File: src/rtl/font_pkg.sv
// Shared constants, FSM encoding and bit helper for the font glyph sequencer.
package font_pkg;

   localparam int GLYPH_ROWS = 16;
   localparam int GLYPH_COLS = 16;
   localparam int ROM_AW     = 8;
   localparam int ROM_DW     = 16;
   localparam int CNT_W      = 4;
   localparam int GLYPH_W    = ROM_AW - CNT_W;

   typedef enum logic [1:0] {
      IDLE  = 2'd0,
      FETCH = 2'd1,
      SHIFT = 2'd2,
      DONE  = 2'd3
   } state_t;

   // Mirror a ROM word so that column 0 always sits in the MSB.
   function automatic logic [ROM_DW-1:0] bit_reverse(input logic [ROM_DW-1:0] d);
      logic [ROM_DW-1:0] r;
      for (int i = 0; i < ROM_DW; i++) begin
         r[i] = d[ROM_DW-1-i];
      end
      return r;
   endfunction

endpackage

File: src/rtl/font_row_shifter.sv
// Row shift register: holds one font ROM row and presents one pixel per column.
module font_row_shifter
   import font_pkg::*;
#(
   parameter bit MSB_FIRST = 1'b1,
   parameter bit INVERT    = 1'b0
) (
   input  logic              clk,
   input  logic              rst_n,
   input  logic              load_i,
   input  logic              shift_i,
   input  logic [ROM_DW-1:0] data_i,
   output logic              pixel_o
);

   logic [ROM_DW-1:0] norm_d;
   logic [ROM_DW-1:0] row_q;
   logic              pixel_q;

   // Normalise ROM bit order so the next column is always taken from the MSB.
   always_comb begin
      norm_d = MSB_FIRST ? data_i : bit_reverse(data_i);
   end

   // Pixel is its own register so reset gives 0 regardless of INVERT.
   always_ff @(posedge clk or negedge rst_n) begin
      if (!rst_n) begin
         row_q   <= '0;
         pixel_q <= 1'b0;
      end else if (load_i) begin
         pixel_q <= norm_d[ROM_DW-1] ^ INVERT;
         row_q   <= {norm_d[ROM_DW-2:0], 1'b0};
      end else if (shift_i) begin
         pixel_q <= row_q[ROM_DW-1] ^ INVERT;
         row_q   <= {row_q[ROM_DW-2:0], 1'b0};
      end
   end

   assign pixel_o = pixel_q;

endmodule

File: src/rtl/font_glyph_sequencer.sv
// Walks a 16x16 glyph row by row from a combinational font ROM and streams
// its pixels out over a valid/ready handshake.
//
//   state | meaning
//   IDLE  | waiting for start_i; glyph index latched on acceptance
//   FETCH | ROM address stable, row data loaded at the closing edge
//   SHIFT | pixel valid; advances one column per accepted pixel
//   DONE  | one-cycle completion pulse, then back to IDLE
module font_glyph_sequencer
   import font_pkg::*;
#(
   parameter bit MSB_FIRST = 1'b1,
   parameter bit INVERT    = 1'b0
) (
   input  logic               clk,
   input  logic               rst_n,
   input  logic               start_i,
   input  logic [GLYPH_W-1:0] glyph_i,
   input  logic               abort_i,
   output logic               busy_o,
   output logic [ROM_AW-1:0]  rom_address_o,
   input  logic [ROM_DW-1:0]  rom_data_i,
   output logic               pix_valid_o,
   input  logic               pix_ready_i,
   output logic               pixel_o,
   output logic [CNT_W-1:0]   pix_x_o,
   output logic [CNT_W-1:0]   pix_y_o,
   output logic               done_o
);

   localparam logic [CNT_W-1:0] LAST = CNT_W'(GLYPH_COLS - 1);

   state_t              state_q;
   logic [GLYPH_W-1:0]  glyph_q;
   logic [CNT_W-1:0]    row_q;
   logic [CNT_W-1:0]    col_q;
   logic [CNT_W-1:0]    row_nxt;
   logic [ROM_AW-1:0]   rom_addr_q;
   logic                busy_q;
   logic                pix_valid_q;
   logic                done_q;
   logic                load_row;
   logic                shift_en;

   assign row_nxt  = row_q + 4'd1;
   assign load_row = (state_q == FETCH) && !abort_i;
   assign shift_en = (state_q == SHIFT) && pix_ready_i && !abort_i;

   // Sequencer FSM with registered outputs; abort overrides every transition.
   always_ff @(posedge clk or negedge rst_n) begin
      if (!rst_n) begin
         state_q     <= IDLE;
         glyph_q     <= '0;
         row_q       <= '0;
         col_q       <= '0;
         rom_addr_q  <= '0;
         busy_q      <= 1'b0;
         pix_valid_q <= 1'b0;
         done_q      <= 1'b0;
      end else begin
         done_q <= 1'b0;
         if (abort_i) begin
            state_q     <= IDLE;
            busy_q      <= 1'b0;
            pix_valid_q <= 1'b0;
         end else begin
            case (state_q)
               IDLE: begin
                  if (start_i) begin
                     glyph_q    <= glyph_i;
                     row_q      <= '0;
                     rom_addr_q <= {glyph_i, 4'h0};
                     busy_q     <= 1'b1;
                     state_q    <= FETCH;
                  end
               end
               FETCH: begin
                  col_q       <= '0;
                  pix_valid_q <= 1'b1;
                  state_q     <= SHIFT;
               end
               SHIFT: begin
                  if (pix_ready_i) begin
                     if (col_q == LAST) begin
                        pix_valid_q <= 1'b0;
                        if (row_q == LAST) begin
                           row_q   <= '0;
                           col_q   <= '0;
                           done_q  <= 1'b1;
                           state_q <= DONE;
                        end else begin
                           row_q      <= row_nxt;
                           rom_addr_q <= {glyph_q, row_nxt};
                           state_q    <= FETCH;
                        end
                     end else begin
                        col_q <= col_q + 4'd1;
                     end
                  end
               end
               DONE: begin
                  busy_q  <= 1'b0;
                  state_q <= IDLE;
               end
               default: begin
                  busy_q  <= 1'b0;
                  state_q <= IDLE;
               end
            endcase
         end
      end
   end

   font_row_shifter #(
      .MSB_FIRST (MSB_FIRST),
      .INVERT    (INVERT)
   ) u_shifter (
      .clk     (clk),
      .rst_n   (rst_n),
      .load_i  (load_row),
      .shift_i (shift_en),
      .data_i  (rom_data_i),
      .pixel_o (pixel_o)
   );

   assign busy_o        = busy_q;
   assign rom_address_o = rom_addr_q;
   assign pix_valid_o   = pix_valid_q;
   assign pix_x_o       = col_q;
   assign pix_y_o       = row_q;
   assign done_o        = done_q;

endmodule

File: config.mk
export PLATFORM = ihp-sg13g2
export DESIGN_NAME = font_glyph_sequencer
export DESIGN_NICKNAME = d
export VERILOG_FILES = /design/src/rtl/font_pkg.sv /design/src/rtl/font_row_shifter.sv /design/src/rtl/font_glyph_sequencer.sv
export SDC_FILE = /design/constraint.sdc
export NUM_CORES = 1
export LEC_CHECK = 0
export BUFFER_PORTS_ARGS = -buffer_cell sg13g2_buf_2
export CAP_MARGIN = 20
export CORE_MARGIN = 18
export CORE_UTILIZATION = 45
export CTS_BUF_LIST = sg13g2_buf_8
export DETAILED_ROUTE_END_ITERATION = 6
export PLACE_DENSITY = 0.7
export RECOVER_POWER = 100
export REMOVE_ABC_BUFFERS = 1
export SYNTH_ARGS = -nofsm -noshare
export SYNTH_HDL_FRONTEND = slang
export SYNTH_SLANG_ARGS = --single-unit
export TNS_END_PERCENT = 30
File: constraint.sdc
create_clock -name clk -period 1.4 [get_ports clk]
set_clock_uncertainty 0.15 [all_clocks]
set_input_delay 0.07 -clock clk [delete_from_list [all_inputs] [get_ports clk]]
set_output_delay 0.07 -clock clk [all_outputs]
set_load 0.02 [all_outputs]
File: ihp-sg13g2_excerpts/config.mk
# Excerpt of ihp-sg13g2/config.mk
# A value set with ?= is a default, which the design's own settings replace.
export DONT_USE_CELLS += \
sg13g2_lgcp_1 \
sg13g2_sighold \
sg13g2_slgcp_1 \
sg13g2_dfrbp_2
export IO_PLACER_V ?= Metal2
export IO_PLACER_H ?= Metal3
export CORE_MARGIN ?= 17.5
export PLACE_DENSITY ?= 0.65
export MIN_ROUTING_LAYER    ?= Metal2
export MAX_ROUTING_LAYER    ?= Metal5
File: ihp-sg13g2_excerpts/tech.lef
# Excerpt of ihp-sg13g2/lef/sg13g2_tech.lef
LAYER Metal2
  TYPE ROUTING ;
  DIRECTION VERTICAL ;
  PITCH 0.48 ;
  WIDTH 0.20 ;
END Metal2
LAYER Metal3
  TYPE ROUTING ;
  DIRECTION HORIZONTAL ;
  PITCH 0.42 ;
  WIDTH 0.20 ;
END Metal3
LAYER Metal4
  TYPE ROUTING ;
  DIRECTION VERTICAL ;
  PITCH 0.48 ;
  WIDTH 0.20 ;
END Metal4
LAYER Metal5
  TYPE ROUTING ;
  DIRECTION HORIZONTAL ;
  PITCH 0.42 ;
  WIDTH 0.20 ;
END Metal5
# Excerpt of ihp-sg13g2/lef/sg13g2_stdcell.lef
SITE CoreSite
  CLASS CORE ;
  SIZE 0.48 BY 3.78 ;
END CoreSite
File: ihp-sg13g2_excerpts/setRC.tcl
# Excerpt of ihp-sg13g2/setRC.tcl
# kohm/um and pF/um, for estimates until the routed wires are extracted.
set_layer_rc -layer Metal2 -resistance 2.53519E-03 -capacitance 1.69121E-04
set_layer_rc -layer Metal3 -resistance 1.54329E-03 -capacitance 1.82832E-04
set_layer_rc -layer Metal4 -resistance 6.31424E-04 -capacitance 1.66454E-04
set_layer_rc -layer Metal5 -resistance 6.84051E-04 -capacitance 8.57431E-05
set_wire_rc -signal -resistance 2.07259E-03 -capacitance 1.73072E-04
set_wire_rc -clock -resistance 2.48603E-03 -capacitance 1.44812E-04
File: ihp-sg13g2_excerpts/cells.lib
/* An excerpt, not the whole library; the values are those that the flow read. It holds, for a
   selection of cell families, the type with the most instances after synthesis (run 1). It also
   covers part of the worst setup path after synthesis (run 1). Delay tables are given for some arcs
   of that path. Other cells, attributes and tables are omitted. */
/* ihp-sg13g2/lib/sg13g2_stdcell_typ_1p20V_25C.lib */
library (sg13g2_stdcell_typ_1p20V_25C) {
  delay_model : table_lookup;
  capacitive_load_unit (1,pf);
  leakage_power_unit : "1pW";
  time_unit : "1ns";
  voltage_unit : "1V";
  input_threshold_pct_fall : 50;
  input_threshold_pct_rise : 50;
  nom_temperature : 25;
  nom_voltage : 1.2;
  output_threshold_pct_fall : 50;
  output_threshold_pct_rise : 50;
  slew_lower_threshold_pct_fall : 20;
  slew_lower_threshold_pct_rise : 20;
  slew_upper_threshold_pct_fall : 80;
  slew_upper_threshold_pct_rise : 80;
  operating_conditions (sg13g2_stdcell_typ_1p20V_25C) {
    process : 1;
    temperature : 25;
    voltage : 1.2;
  }
  lu_table_template (TIMING_DELAY_7x7ds1) {
    variable_1 : input_net_transition;
    variable_2 : total_output_net_capacitance;
  }
  cell (sg13g2_dfrbpq_1) {
    area : 48.9888;
    cell_leakage_power : 510.516;
    pin (Q) {
      direction : "output";
      function : "IQ";
      timing () {
        related_pin : "CLK";
        timing_sense : non_unate;
        timing_type : rising_edge;
        cell_rise (TIMING_DELAY_7x7ds1) {
          index_1 ("0.0186, 0.0966, 0.174, 0.3294, 0.6408, 1.263, 2.5074");
          index_2 ("0.001, 0.0234, 0.039, 0.0648, 0.108, 0.18, 0.3");
          values ( \
            "0.156312, 0.221556, 0.264872, 0.336742, 0.456284, 0.655461, 0.98727", \
            "0.193883, 0.259702, 0.303134, 0.374646, 0.494267, 0.693571, 1.02603", \
            "0.219552, 0.28525, 0.328671, 0.400172, 0.519756, 0.718981, 1.05283", \
            "0.258003, 0.323679, 0.367198, 0.438686, 0.558207, 0.75734, 1.0894", \
            "0.313349, 0.378983, 0.422406, 0.494019, 0.613563, 0.812697, 1.14462", \
            "0.389671, 0.455303, 0.498808, 0.570266, 0.689911, 0.889149, 1.22102", \
            "0.492522, 0.55849, 0.601935, 0.673454, 0.793027, 0.992345, 1.32417" \
          );
        }
      }
    }
    pin (CLK) {
      direction : "input";
      capacitance : 0.00276968;
      rise_capacitance : 0.00296935;
      fall_capacitance : 0.00253673;
    }
    pin (D) {
      direction : "input";
      capacitance : 0.00141962;
      rise_capacitance : 0.00140953;
      fall_capacitance : 0.00142972;
    }
    pin (RESET_B) {
      direction : "input";
      capacitance : 0.00508666;
      rise_capacitance : 0.00509659;
      fall_capacitance : 0.00507838;
    }
    ff (IQ,IQN) {
      clear : "RESET_B'";
      clocked_on : "CLK";
      next_state : "D";
    }
  }
  cell (sg13g2_inv_1) {
    area : 5.4432;
    cell_leakage_power : 63.0032;
    pin (Y) {
      direction : "output";
      function : "!(A)";
    }
    pin (A) {
      direction : "input";
      capacitance : 0.00286745;
      rise_capacitance : 0.0029192;
      fall_capacitance : 0.00281571;
    }
  }
  cell (sg13g2_mux2_1) {
    area : 18.144;
    cell_leakage_power : 246.339;
    pin (X) {
      direction : "output";
      function : "(!S*A0)+(S*A1)";
    }
    pin (A0) {
      direction : "input";
      capacitance : 0.00278055;
      rise_capacitance : 0.00282301;
      fall_capacitance : 0.00273808;
    }
    pin (A1) {
      direction : "input";
      capacitance : 0.00288461;
      rise_capacitance : 0.0029269;
      fall_capacitance : 0.00284232;
    }
    pin (S) {
      direction : "input";
      capacitance : 0.00505031;
      rise_capacitance : 0.00509659;
      fall_capacitance : 0.00500403;
    }
  }
  cell (sg13g2_nor2_1) {
    area : 7.2576;
    cell_leakage_power : 82.9235;
    pin (Y) {
      direction : "output";
      function : "!(A+B)";
    }
    pin (A) {
      direction : "input";
      capacitance : 0.00304068;
      rise_capacitance : 0.00301218;
      fall_capacitance : 0.00306918;
    }
    pin (B) {
      direction : "input";
      capacitance : 0.00291906;
      rise_capacitance : 0.00299277;
      fall_capacitance : 0.00284534;
    }
  }
  cell (sg13g2_nor2b_2) {
    area : 12.7008;
    pin (Y) {
      direction : "output";
      function : "!(A+!B_N)";
      timing () {
        related_pin : "B_N";
        timing_sense : positive_unate;
        timing_type : combinational;
        cell_fall (TIMING_DELAY_7x7ds1) {
          index_1 ("0.0186, 0.0966, 0.174, 0.3294, 0.6408, 1.263, 2.5074");
          index_2 ("0.001, 0.0468, 0.078, 0.1296, 0.216, 0.36, 0.6");
          values ( \
            "0.0700496, 0.129777, 0.165906, 0.225027, 0.323606, 0.48757, 0.760409", \
            "0.10684, 0.167617, 0.203814, 0.262942, 0.361491, 0.525297, 0.798196", \
            "0.131482, 0.193655, 0.229943, 0.288948, 0.387458, 0.551188, 0.823979", \
            "0.167015, 0.232196, 0.268586, 0.327501, 0.425947, 0.58955, 0.86224", \
            "0.215332, 0.287361, 0.323522, 0.382323, 0.480558, 0.643812, 0.916196", \
            "0.274089, 0.357559, 0.395418, 0.454866, 0.552959, 0.715062, 0.986886", \
            "0.34411, 0.448151, 0.490401, 0.55192, 0.649445, 0.813403, 1.08365" \
          );
        }
      }
    }
    pin (A) {
      direction : "input";
      capacitance : 0.00567165;
      rise_capacitance : 0.00582798;
      fall_capacitance : 0.00551533;
    }
    pin (B_N) {
      direction : "input";
      capacitance : 0.00268047;
      rise_capacitance : 0.00272502;
      fall_capacitance : 0.00263592;
    }
  }
  cell (sg13g2_o21ai_1) {
    area : 9.072;
    pin (Y) {
      direction : "output";
      function : "!((A1+A2)*B1)";
      timing () {
        related_pin : "A2";
        timing_sense : negative_unate;
        timing_type : combinational;
        cell_rise (TIMING_DELAY_7x7ds1) {
          index_1 ("0.0186, 0.0966, 0.174, 0.3294, 0.6408, 1.263, 2.5074");
          index_2 ("0.001, 0.0234, 0.039, 0.0648, 0.108, 0.18, 0.3");
          values ( \
            "0.0584838, 0.216364, 0.323736, 0.501108, 0.797254, 1.29094, 2.11355", \
            "0.0878974, 0.251992, 0.359716, 0.537206, 0.834034, 1.32767, 2.1505", \
            "0.108542, 0.286795, 0.394957, 0.572486, 0.869307, 1.3633, 2.186", \
            "0.138326, 0.351492, 0.466028, 0.646014, 0.942668, 1.43697, 2.25916", \
            "0.182284, 0.454787, 0.590403, 0.787454, 1.09313, 1.58775, 2.4096", \
            "0.246029, 0.602823, 0.773941, 1.01491, 1.36082, 1.8818, 2.7062", \
            "0.341258, 0.812032, 1.03885, 1.34698, 1.78162, 2.39048, 3.28783" \
          );
        }
      }
    }
    pin (A1) {
      direction : "input";
      capacitance : 0.00337155;
      rise_capacitance : 0.00346418;
      fall_capacitance : 0.00327892;
    }
    pin (A2) {
      direction : "input";
      capacitance : 0.0033406;
      rise_capacitance : 0.00352754;
      fall_capacitance : 0.00315366;
    }
    pin (B1) {
      direction : "input";
      capacitance : 0.00320963;
      rise_capacitance : 0.00329962;
      fall_capacitance : 0.00311964;
    }
  }
}
### Use of the excerpt's cells after synthesis (run 1)

Cells by type:

| cell type | number | total area (µm²) |
|---|---|---|
| dfrbpq_1 | 41 | 2008.5 |
| mux2_1 | 30 | 544.3 |
| inv_1 | 16 | 87.1 |
| nor2_1 | 15 | 108.9 |
| o21ai_1 | 9 | 81.6 |
| nor2b_2 | 2 | 25.4 |
| types not in the excerpt (22) | 83 | 910.7 |
| total | 196 | 3766.6 |

### Slew, load and delay along the worst setup path after synthesis (run 1)

Ideal clock, no wire load.

| start of the path | value |
|---|---|
| kind | register to register |
| clock arrival at the launching flip-flop | 0.0000 ns |

Arc by arc:

| cell type | arc | transitions | input slew (ns) | output load (pF) | cell delay (ns) | output arrival (ns) |
|---|---|---|---|---|---|---|
| dfrbpq_1 | CLK to Q | rise to rise | 0.0000 | 0.0373 | 0.2511 | 0.2511 |
| buf_16 | A to X | rise to rise | 0.1589 | 0.0323 | 0.1197 | 0.3708 |
| nand4_1 | A to Y | rise to fall | 0.0287 | 0.0085 | 0.1210 | 0.4918 |
| nor2b_2 | B_N to Y | fall to fall | 0.1436 | 0.0118 | 0.1363 | 0.6281 |
| o21ai_1 | A2 to Y | fall to rise | 0.0392 | 0.0039 | 0.0866 | 0.7148 |
| buf_4 | A to X | rise to rise | 0.0775 | 0.0312 | 0.1273 | 0.8420 |
| mux2_1 | S to X | rise to fall | 0.0497 | 0.0014 | 0.1532 | 0.9952 |

| at the end point | value |
|---|---|
| data arrival time | 0.9952 ns |
| data required time | 1.1279 ns |
| setup slack | 0.1327 ns |

==> summary.md, run 1 <==
| Metric | Value |
|---|---|
| Synthesized area per cell | `19.2 sq um` |
| Area growth from synthesis to layout | `26.2%` |
| Combinational family with the most area after synthesis | `multiplexers` |
| Post-CTS setup buffers | `0` |
| Routed vias | `1676` |
| Clock root buffer | `sg13g2_buf_8` |
| Critical path data required time | `1.30 ns` |
| Number of antenna violations at the first check in global routing | `0` |
| Largest area contributor in the netlist | `sg13g2_dfrbpq_1` |
| Die width | `127 um` |
| Part of the power in registers | `0.598` |
| Number of clock sinks | `41` |
| Final cell count without fillers | `290` |
| # fillers | `420` |
| Top-level port count | `45` |
| Number of instances in the placed design | `252` |
| Highest-count cells in the layout ignoring fill and taps | `sg13g2_buf_1 (42), sg13g2_dfrbpq_1 (41), sg13g2_mux2_1 (30)` |
| Part of the power in the clock network | `0.226` |
| Via count normalized by instance count | `5.78` |
| Final-report setup violation count | `0` |
| Type of destination of the critical path | `flip-flop` |
| Proportion of total power due to net switching | `0.202` |
| Transition time at the pin with the least slew margin | `0.278 ns` |
| CTS max path bufs | `2` |
| Global routing usage summed across all routing layers | `0.0619` |
| Tap cell count | `0` |
| Cells after Synth | `196` |
| Share of final-layout standard cells stronger than drive strength 1 | `0.141` |
| Die Ht | `127 um` |
| Switching power summed over all nets | `721 uW` |
| Cell with the largest stage delay on the worst path | `sg13g2_dlygate4sd3_1` |
| Number of global-route vias before repair | `1814` |
| Worst-case setup margin in the final layout | `0.0810 ns` |
| Relative contribution of combinational cells to total power | `0.176` |
| Drt initial violations | `72` |
| Worst vdd ir | `0.00356 V` |
| Global-route wire length before repair | `11000 um` |
| Unrepaired setup endpoints after global routing | `no` |
| Clock buffers created by TritonCTS | `9` |
| Endpoint arrival time on the critical path | `1.22 ns` |
| H-tree level count | `3` |
| Total wire length | `6820 um` |
| Clock latency of the later-clocked register in the worst-skew pair | `0.17 ns` |
| Critical path type | `input port to flip-flop` |
| Area fraction of the dominant cell type after synthesis | `0.533` |
| Type of element launching the critical path | `input port` |
| Area share of xor/xnor cells in the synthesized design | `0.00771` |
| Top cells by area, synth | `sg13g2_dfrbpq_1 (53%), sg13g2_mux2_1 (14%), sg13g2_a221oi_1 (3.5%)` |
| Most frequent cell on the critical path | `sg13g2_mux2_1` |
| Final Instance Area | `0.00475 sq mm` |
| Maximum fanout encountered on the critical timing path | `8` |
| Ys flop type | `sg13g2_dfrbpq_1` |
| Total overflow reported by the global router | `0` |
| Total core area | `0.00793 sq mm` |
| P per Cell Area | `750 mW/mm^2` |
| Area enclosed by the die boundary | `0.0163 sq mm` |
| Number of iterations in the first detailed-routing pass | `4` |
| Worst slack, placed | `0.106 ns` |
| Clock transition at the register clock pins on the worst setup and hold paths after CTS | `0.03 ns` |
| Most common cell after layout, fill and taps aside | `sg13g2_buf_1` |
| Count of antenna diodes in the layout | `0` |
| Complex-gate fraction of the synthesized area | `0.111` |
| Largest net degree at the start of global routing | `9` |
| Internal Power | `2840 uW` |
| Proportion of synthesized area in mux cells | `0.145` |
| Port bufs | `44` |
| Largest incremental delay on the critical path | `0.36 ns` |
| Final #Nets | `310` |
| Final weighted congestion in routability-driven placement | `0.475` |
| Initial standard-cell utilization of the core | `0.475` |
| Status | `completed` |
| Synthesis Warnings | `1` |
| Post-synthesis sequential area ratio | `0.533` |
| Mapped cell area | `0.00377 sq mm` |
| Number of max-slew violations in the final report | `0` |
| Post-route antenna net violation count | `0` |
| Unique cell type count in the Yosys netlist | `28` |
| Synthesized flop and latch total | `41` |
| Final critical path time including I/O delays and setup | `1.32 ns` |
| Max_cap viols | `0` |
| HPWL after DPL | `5070 um` |
| Worst slew margin relative to its limit | `0.889` |
| Standby leakage power | `0.230 uW` |
| Share of the clock period used by the worst path | `0.942` |
| F_max | `0.758 GHz` |
| Worst hold-check path type | `input port to flip-flop` |
| CTS tree | `built` |
| Simple-gate portion of the synthesized area | `0.126` |
| Cell Area, Placed | `0.00418 sq mm` |
| DRC violations left | `0` |
| Number of hold violations in the final report | `0` |
| Setup slack on the worst flop-to-flop path | `0.10 ns` |
| Chain of cells forming the critical path | `dlygate4sd3_1 > buf_2 > nor2b_1 > and2_1 > buf_8 > mux2_1 > mux2_1` |
| Post-detailed-route wirelength per cell | `23.5 um` |
| Pins over their fanout limit | `0` |
| Core Rows | `23` |
==> logic make-up (layout without fill, tap and decap cells) <==
family | after synthesis | count (layout)
simple gates | 55 | 55
flops | 41 | 41
compound gates | 38 | 38
mux | 30 | 30
buf+inv | 30 | 124
xor+xnor | 2 | 2
==> cell type report <==
type / count / area (sq um) / area share
clock buffers: 9 / 212 / 0.0447
clock inverters: 7 / 38.1 / 0.00802
inverters: 17 / 94.3 / 0.0199
multi-input cells: 125 / 1470 / 0.309
flip-flops and latches: 41 / 2010 / 0.423
repair buffers: 91 / 929 / 0.195
==> final timing paths <==
check	start	end	cells after the start
max	abort_i	u_shifter.row_q[9]$_DFFE_PN0P_	7
min	pix_ready_i	state_q[1]$_DFFE_PN0P_	3
max reg2reg	pix_x_o[1]$_DFFE_PN0P_	pix_y_o[3]$_DFFE_PN0P_	5
min reg2reg	u_shifter.row_q[1]$_DFFE_PN0P_	u_shifter.row_q[1]$_DFFE_PN0P_	2
max in group asynchronous	rst_n	u_shifter.row_q[13]$_DFFE_PN0P_	4
min in group asynchronous	rst_n	pix_valid_o$_DFFE_PN0P_	2
==> flip-flops by register name (all words and copies together), names as in the netlist <==
register,cells
u_shifter.row_q,15
rom_address_o,8
glyph_q,4
pix_x_o,4
pix_y_o,4
state_q,2
busy_o,1
done_o,1
pix_valid_o,1
u_shifter.pixel_o,1
==> power groups by stage <==
stage / Clock, uW / Combinational [uW] / Sequential [uW]
2_1_floorplan: 0 / 324 / 2190
3_3_place_gp: 0 / 597 / 2140
6_report: 805 / 628 / 2130
4_1_cts: 819 / 657 / 2130
3_5_place_dp: 0 / 612 / 2150
5_1_grt: 872 / 693 / 2150
==> per-stage QoR <==
stage / total power [uW] / hold slack, ns / utilization / setup TNS, ns
2_1_floorplan: 2520 / -0.0273 / - / -1.58
3_3_place_gp: 2740 / 0.0955 / 0.528 / 0
3_5_place_dp: 2760 / 0.0985 / 0.528 / 0
4_1_cts: 3610 / 0.0326 / 0.605 / 0
5_1_grt: 3720 / 0.0500 / 0.599 / 0
6_report: 3560 / 0.0414 / 0.599 / 0
==> critical path, delay by kind of cell <==
family                 cells  cell delay (ns)
buffers and inverters      3             0.61
muxes                      2             0.28
and+or+nand+nor            2             0.28
==> cells in the mapped netlist (4+ instances only) <==
cell type and number:
sg13g2_a221oi_1 9, sg13g2_nand2_1 10, sg13g2_and2_1 5, sg13g2_nand3_1 4, sg13g2_mux2_1 30, sg13g2_inv_1 16, sg13g2_a21o_1 5, sg13g2_a21oi_1 12
sg13g2_o21ai_1 9, sg13g2_nand2b_1 4, sg13g2_buf_4 4, sg13g2_dfrbpq_1 41, sg13g2_nor2_1 15
==> what timing repair did <==
item	in CTS	in global routing
hold buffers	22	0
setup endpoints to repair	0	4
gates resized for setup	0	1
endpoints found under the hold margin	26	0
==> layer usage <==
| layer | part of all wire | vias up | GRT usage | wire length, um |
|---|---|---|---|---|
| Metal5 | 0 | - | 0 | 0 |
| Metal4 | 0.016 | 0 | 0 | 106 |
| Metal3 | 0.46 | 24 | 0.0992 | 3100 |
| Metal2 | 0.53 | 749 | 0.155 | 3610 |
| Metal1 | - | 903 | - | - |
No activity file was read; power rests on OpenSTA's default activity.
==> run 2: changes to the inputs <==
--- a/config.mk
+++ b/config.mk
@@ -14,6 +14,7 @@
 export PLACE_DENSITY = 0.7
 export RECOVER_POWER = 100
 export REMOVE_ABC_BUFFERS = 1
+export SETUP_SLACK_MARGIN = 0.1
 export SYNTH_ARGS = -nofsm -noshare
 export SYNTH_HDL_FRONTEND = slang
 export SYNTH_SLANG_ARGS = --single-unit
==> summary.md, run 2 (synthesis gave the netlist of run 1 again) <==
| Metric | Value |
|---|---|
| Status | `completed` |
| Tap cell count | `0 (unchanged)` |
| Critical register-to-register path startpoint | `state_q[0]$_DFFE_PN0P_` |
| Clock root buffer | `sg13g2_buf_8` |
| Initial standard-cell utilization of the core | `0.475 (unchanged)` |
| Routed Metal2 length | `3650 um (+1.2%)` |
| Number of global-route vias before repair | `1831 (+0.94%)` |
| WHS Endpoint | `state_q[1]$_DFFE_PN0P_` |
| Final Power | `3560 uW (about the same)` |
| Total wire length | `6930 um (+1.6%)` |
| Final critical path time including I/O delays and setup | `1.27 ns (-0.0478 ns)` |
| Setup slack on the worst flop-to-flop path | `0.13 ns (+0.03 ns)` |
| Pins over their fanout limit | `0 (unchanged)` |
| Clock latency of the later-clocked register in the worst-skew pair | `0.17 ns (about the same)` |
| Area of the multi-input gates | `0.00146 sq mm (-0.62%)` |
| Transition time at the pin with the least slew margin | `0.236 ns (-0.0419 ns)` |
| Register containing the most flip-flops in the final layout | `u_shifter.row_q` |
| Clock transition at the register clock pins on the worst setup and hold paths after CTS | `0.03 ns (about the same)` |
| Final weighted congestion in routability-driven placement | `0.475 (unchanged)` |
| HPWL after DPL | `5070 um (unchanged)` |
| Post-detailed-route wirelength per cell | `23.5 um (-0.11%)` |
| Max reg flops | `15 (unchanged)` |
| Die Ht | `127 um (unchanged)` |
| Number of iterations in the first detailed-routing pass | `4 (unchanged)` |
| Endpoint arrival time on the critical path | `1.14 ns (-0.08 ns)` |
| P per Cell Area | `745 mW/mm^2 (-0.60%)` |
| Port bufs | `44 (unchanged)` |
| Number of instances in the placed design | `252 (unchanged)` |
| Area enclosed by the die boundary | `0.0163 sq mm (unchanged)` |
| Total Neg Setup Slack | `0 ns (unchanged)` |
| Terminus of the critical flop-to-flop path | `u_shifter.row_q[8]$_DFFE_PN0P_` |
| Number of hold violations in the final report | `0 (unchanged)` |
| Worst slew margin relative to its limit | `0.906 (+0.0167)` |
| Type of element launching the critical path | `flip-flop` |
| Final #Nets | `315 (+1.6%)` |
| Share of final-layout standard cells stronger than drive strength 1 | `0.136 (-0.00579)` |
| Core Rows | `23 (unchanged)` |
| Post-route antenna net violation count | `0 (unchanged)` |
| # fillers | `418 (-0.48%)` |
| Number of clock sinks | `41 (unchanged)` |
| Startpoint of the tightest hold check path | `pix_ready_i` |
| CTS tree | `built` |
| Routed vias | `1715 (+2.3%)` |
| H-tree level count | `3 (unchanged)` |
| Total overflow reported by the global router | `0 (unchanged)` |
| Final cell count without fillers | `295 (+1.7%)` |
| Routed Metal3 length | `3160 um (+2.0%)` |
| Clock buffers created by TritonCTS | `9 (unchanged)` |
| Standby leakage power | `0.228 uW (-0.66%)` |
| Number of antenna violations at the first check in global routing | `0 (unchanged)` |
| DRC violations left | `0 (unchanged)` |
| Area occupied by registers | `0.00201 sq mm (+0.18%)` |
| Worst vdd ir | `0.00357 V (+0.25%)` |
| Max_cap viols | `0 (unchanged)` |
| Critical path data required time | `1.27 ns (-0.03 ns)` |
| Largest net degree at the start of global routing | `9 (unchanged)` |
| Worst R2R Path Depth | `5 (unchanged)` |
| Global routing usage summed across all routing layers | `0.0620 (+0.000127)` |
| Via count normalized by instance count | `5.81 (+0.59%)` |
| Worst slack, placed | `0.106 ns (unchanged)` |
| Drt initial violations | `88 (+22%)` |
| WHS Path Cells | `3 (unchanged)` |
| Final-report setup violation count | `0 (unchanged)` |
| Highest-count cells in the layout ignoring fill and taps | `sg13g2_buf_1 (48), sg13g2_dfrbpq_1 (39), sg13g2_mux2_1 (30)` |
| F_max | `0.787 GHz (+3.8%)` |
| Type of destination of the critical path | `flip-flop` |
| Share of the clock period used by the worst path | `0.908 (-0.0342)` |
| Top-level port count | `45 (unchanged)` |
| Die width | `127 um (unchanged)` |
| Worst-case setup margin in the final layout | `0.129 ns (+0.0478 ns)` |
| CTS max path bufs | `2 (unchanged)` |
| Worst hold-check path type | `input port to flip-flop` |
| Total core area | `0.00793 sq mm (unchanged)` |
| Area growth from synthesis to layout | `26.9%` |
| Number of max-slew violations in the final report | `0 (unchanged)` |
| Metal4 wirelength from detailed routing | `111 um (+4.7%)` |
| Most common cell after layout, fill and taps aside | `sg13g2_buf_1` |
| Global-route wire length before repair | `11000 um (+0.20%)` |
| Count of antenna diodes in the layout | `0 (unchanged)` |
| Maximum fanout encountered on the critical timing path | `8 (unchanged)` |
| Critical path type | `flip-flop to flip-flop` |
| Unrepaired setup endpoints after global routing | `yes` |
run 2: cell count changes in the layout (fill, tap and decap cells not counted):
cell	previous run	this run
sg13g2_dfrbpq_2	0	2
sg13g2_buf_2	25	24
sg13g2_dfrbpq_1	41	39
sg13g2_nor2b_2	2	1
sg13g2_nand2b_1	3	4
sg13g2_nand2b_2	1	0
sg13g2_buf_1	42	48
sg13g2_nor2b_1	3	4
run 2: critical path, stage by stage (launching register included):
cell	delay [ns]
sg13g2_dfrbpq_1	0.23
sg13g2_buf_1	0.14
sg13g2_nor2b_1	0.16
sg13g2_a22oi_1	0.16
sg13g2_buf_4	0.14
sg13g2_a221oi_1	0.14
run 2: worst max-delay path by stage:
stage,to,from,cells after the start,slack (ns)
finish,u_shifter.row_q[8]$_DFFE_PN0P_,state_q[0]$_DFFE_PN0P_,5,0.13
global route,rom_address_o[7]$_DFFE_PN0P_,state_q[1]$_DFFE_PN0P_,5,0.05
CTS,pix_y_o[3]$_DFFE_PN0P_,pix_x_o[1]$_DFFE_PN0P_,5,0.10
detailed placement,rom_address_o[2]$_DFFE_PN0P_,state_q[1]$_DFFE_PN0P_,5,0.11
global placement,rom_address_o[2]$_DFFE_PN0P_,state_q[1]$_DFFE_PN0P_,5,0.1
floorplan,u_shifter.pixel_o$_DFFE_PN0P_,state_q[1]$_DFFE_PN0P_,4,-0.14
run 2: cell type report:
cell class / count / area share
clock buffers: 9 / 0.0444
clock inverters: 7 / 0.00797
multi-input cells: 125 / 0.306
inverters: 17 / 0.0197
flip-flops and latches: 41 / 0.421
repair buffers: 96 / 0.202
run 2: metrics by stage:
step	util	hold slack [ns]	area, sq um
after floorplan	-	-0.0273	3570
after global placement	0.528	0.0955	4180
after detailed placement	0.528	0.0985	4180
after CTS	0.606	0.0311	4810
after global routing	0.603	0.0489	4780
final	0.603	0.0410	4780
run 2: where the power goes:
| group | switching, uW | total (uW) | internal [uW] |
|---|---|---|---|
| clock network | 317 | 804 | 487 |
| registers | 106 | 2130 | 2030 |
| logic | 298 | 628 | 330 |
| total | 721 | 3560 | 2840 |
run 2: repair_timing:
action | CTS | global route
hold buffers | 22 | 0
pin swaps | 0 | 2
hold endpoints to repair | 26 | 0
resized for setup | 0 | 5
setup endpoints to repair | 2 | 28
setup buffers | 2 | 3
run 2: per-layer routing:
metal / share of wire / global-route usage / up-vias
Metal1: - / - / 911
Metal4: 0.016 / 0 / 0
Metal3: 0.46 / 0.0998 / 25
Metal5: 0 / 0 / -
Metal2: 0.53 / 0.155 / 779
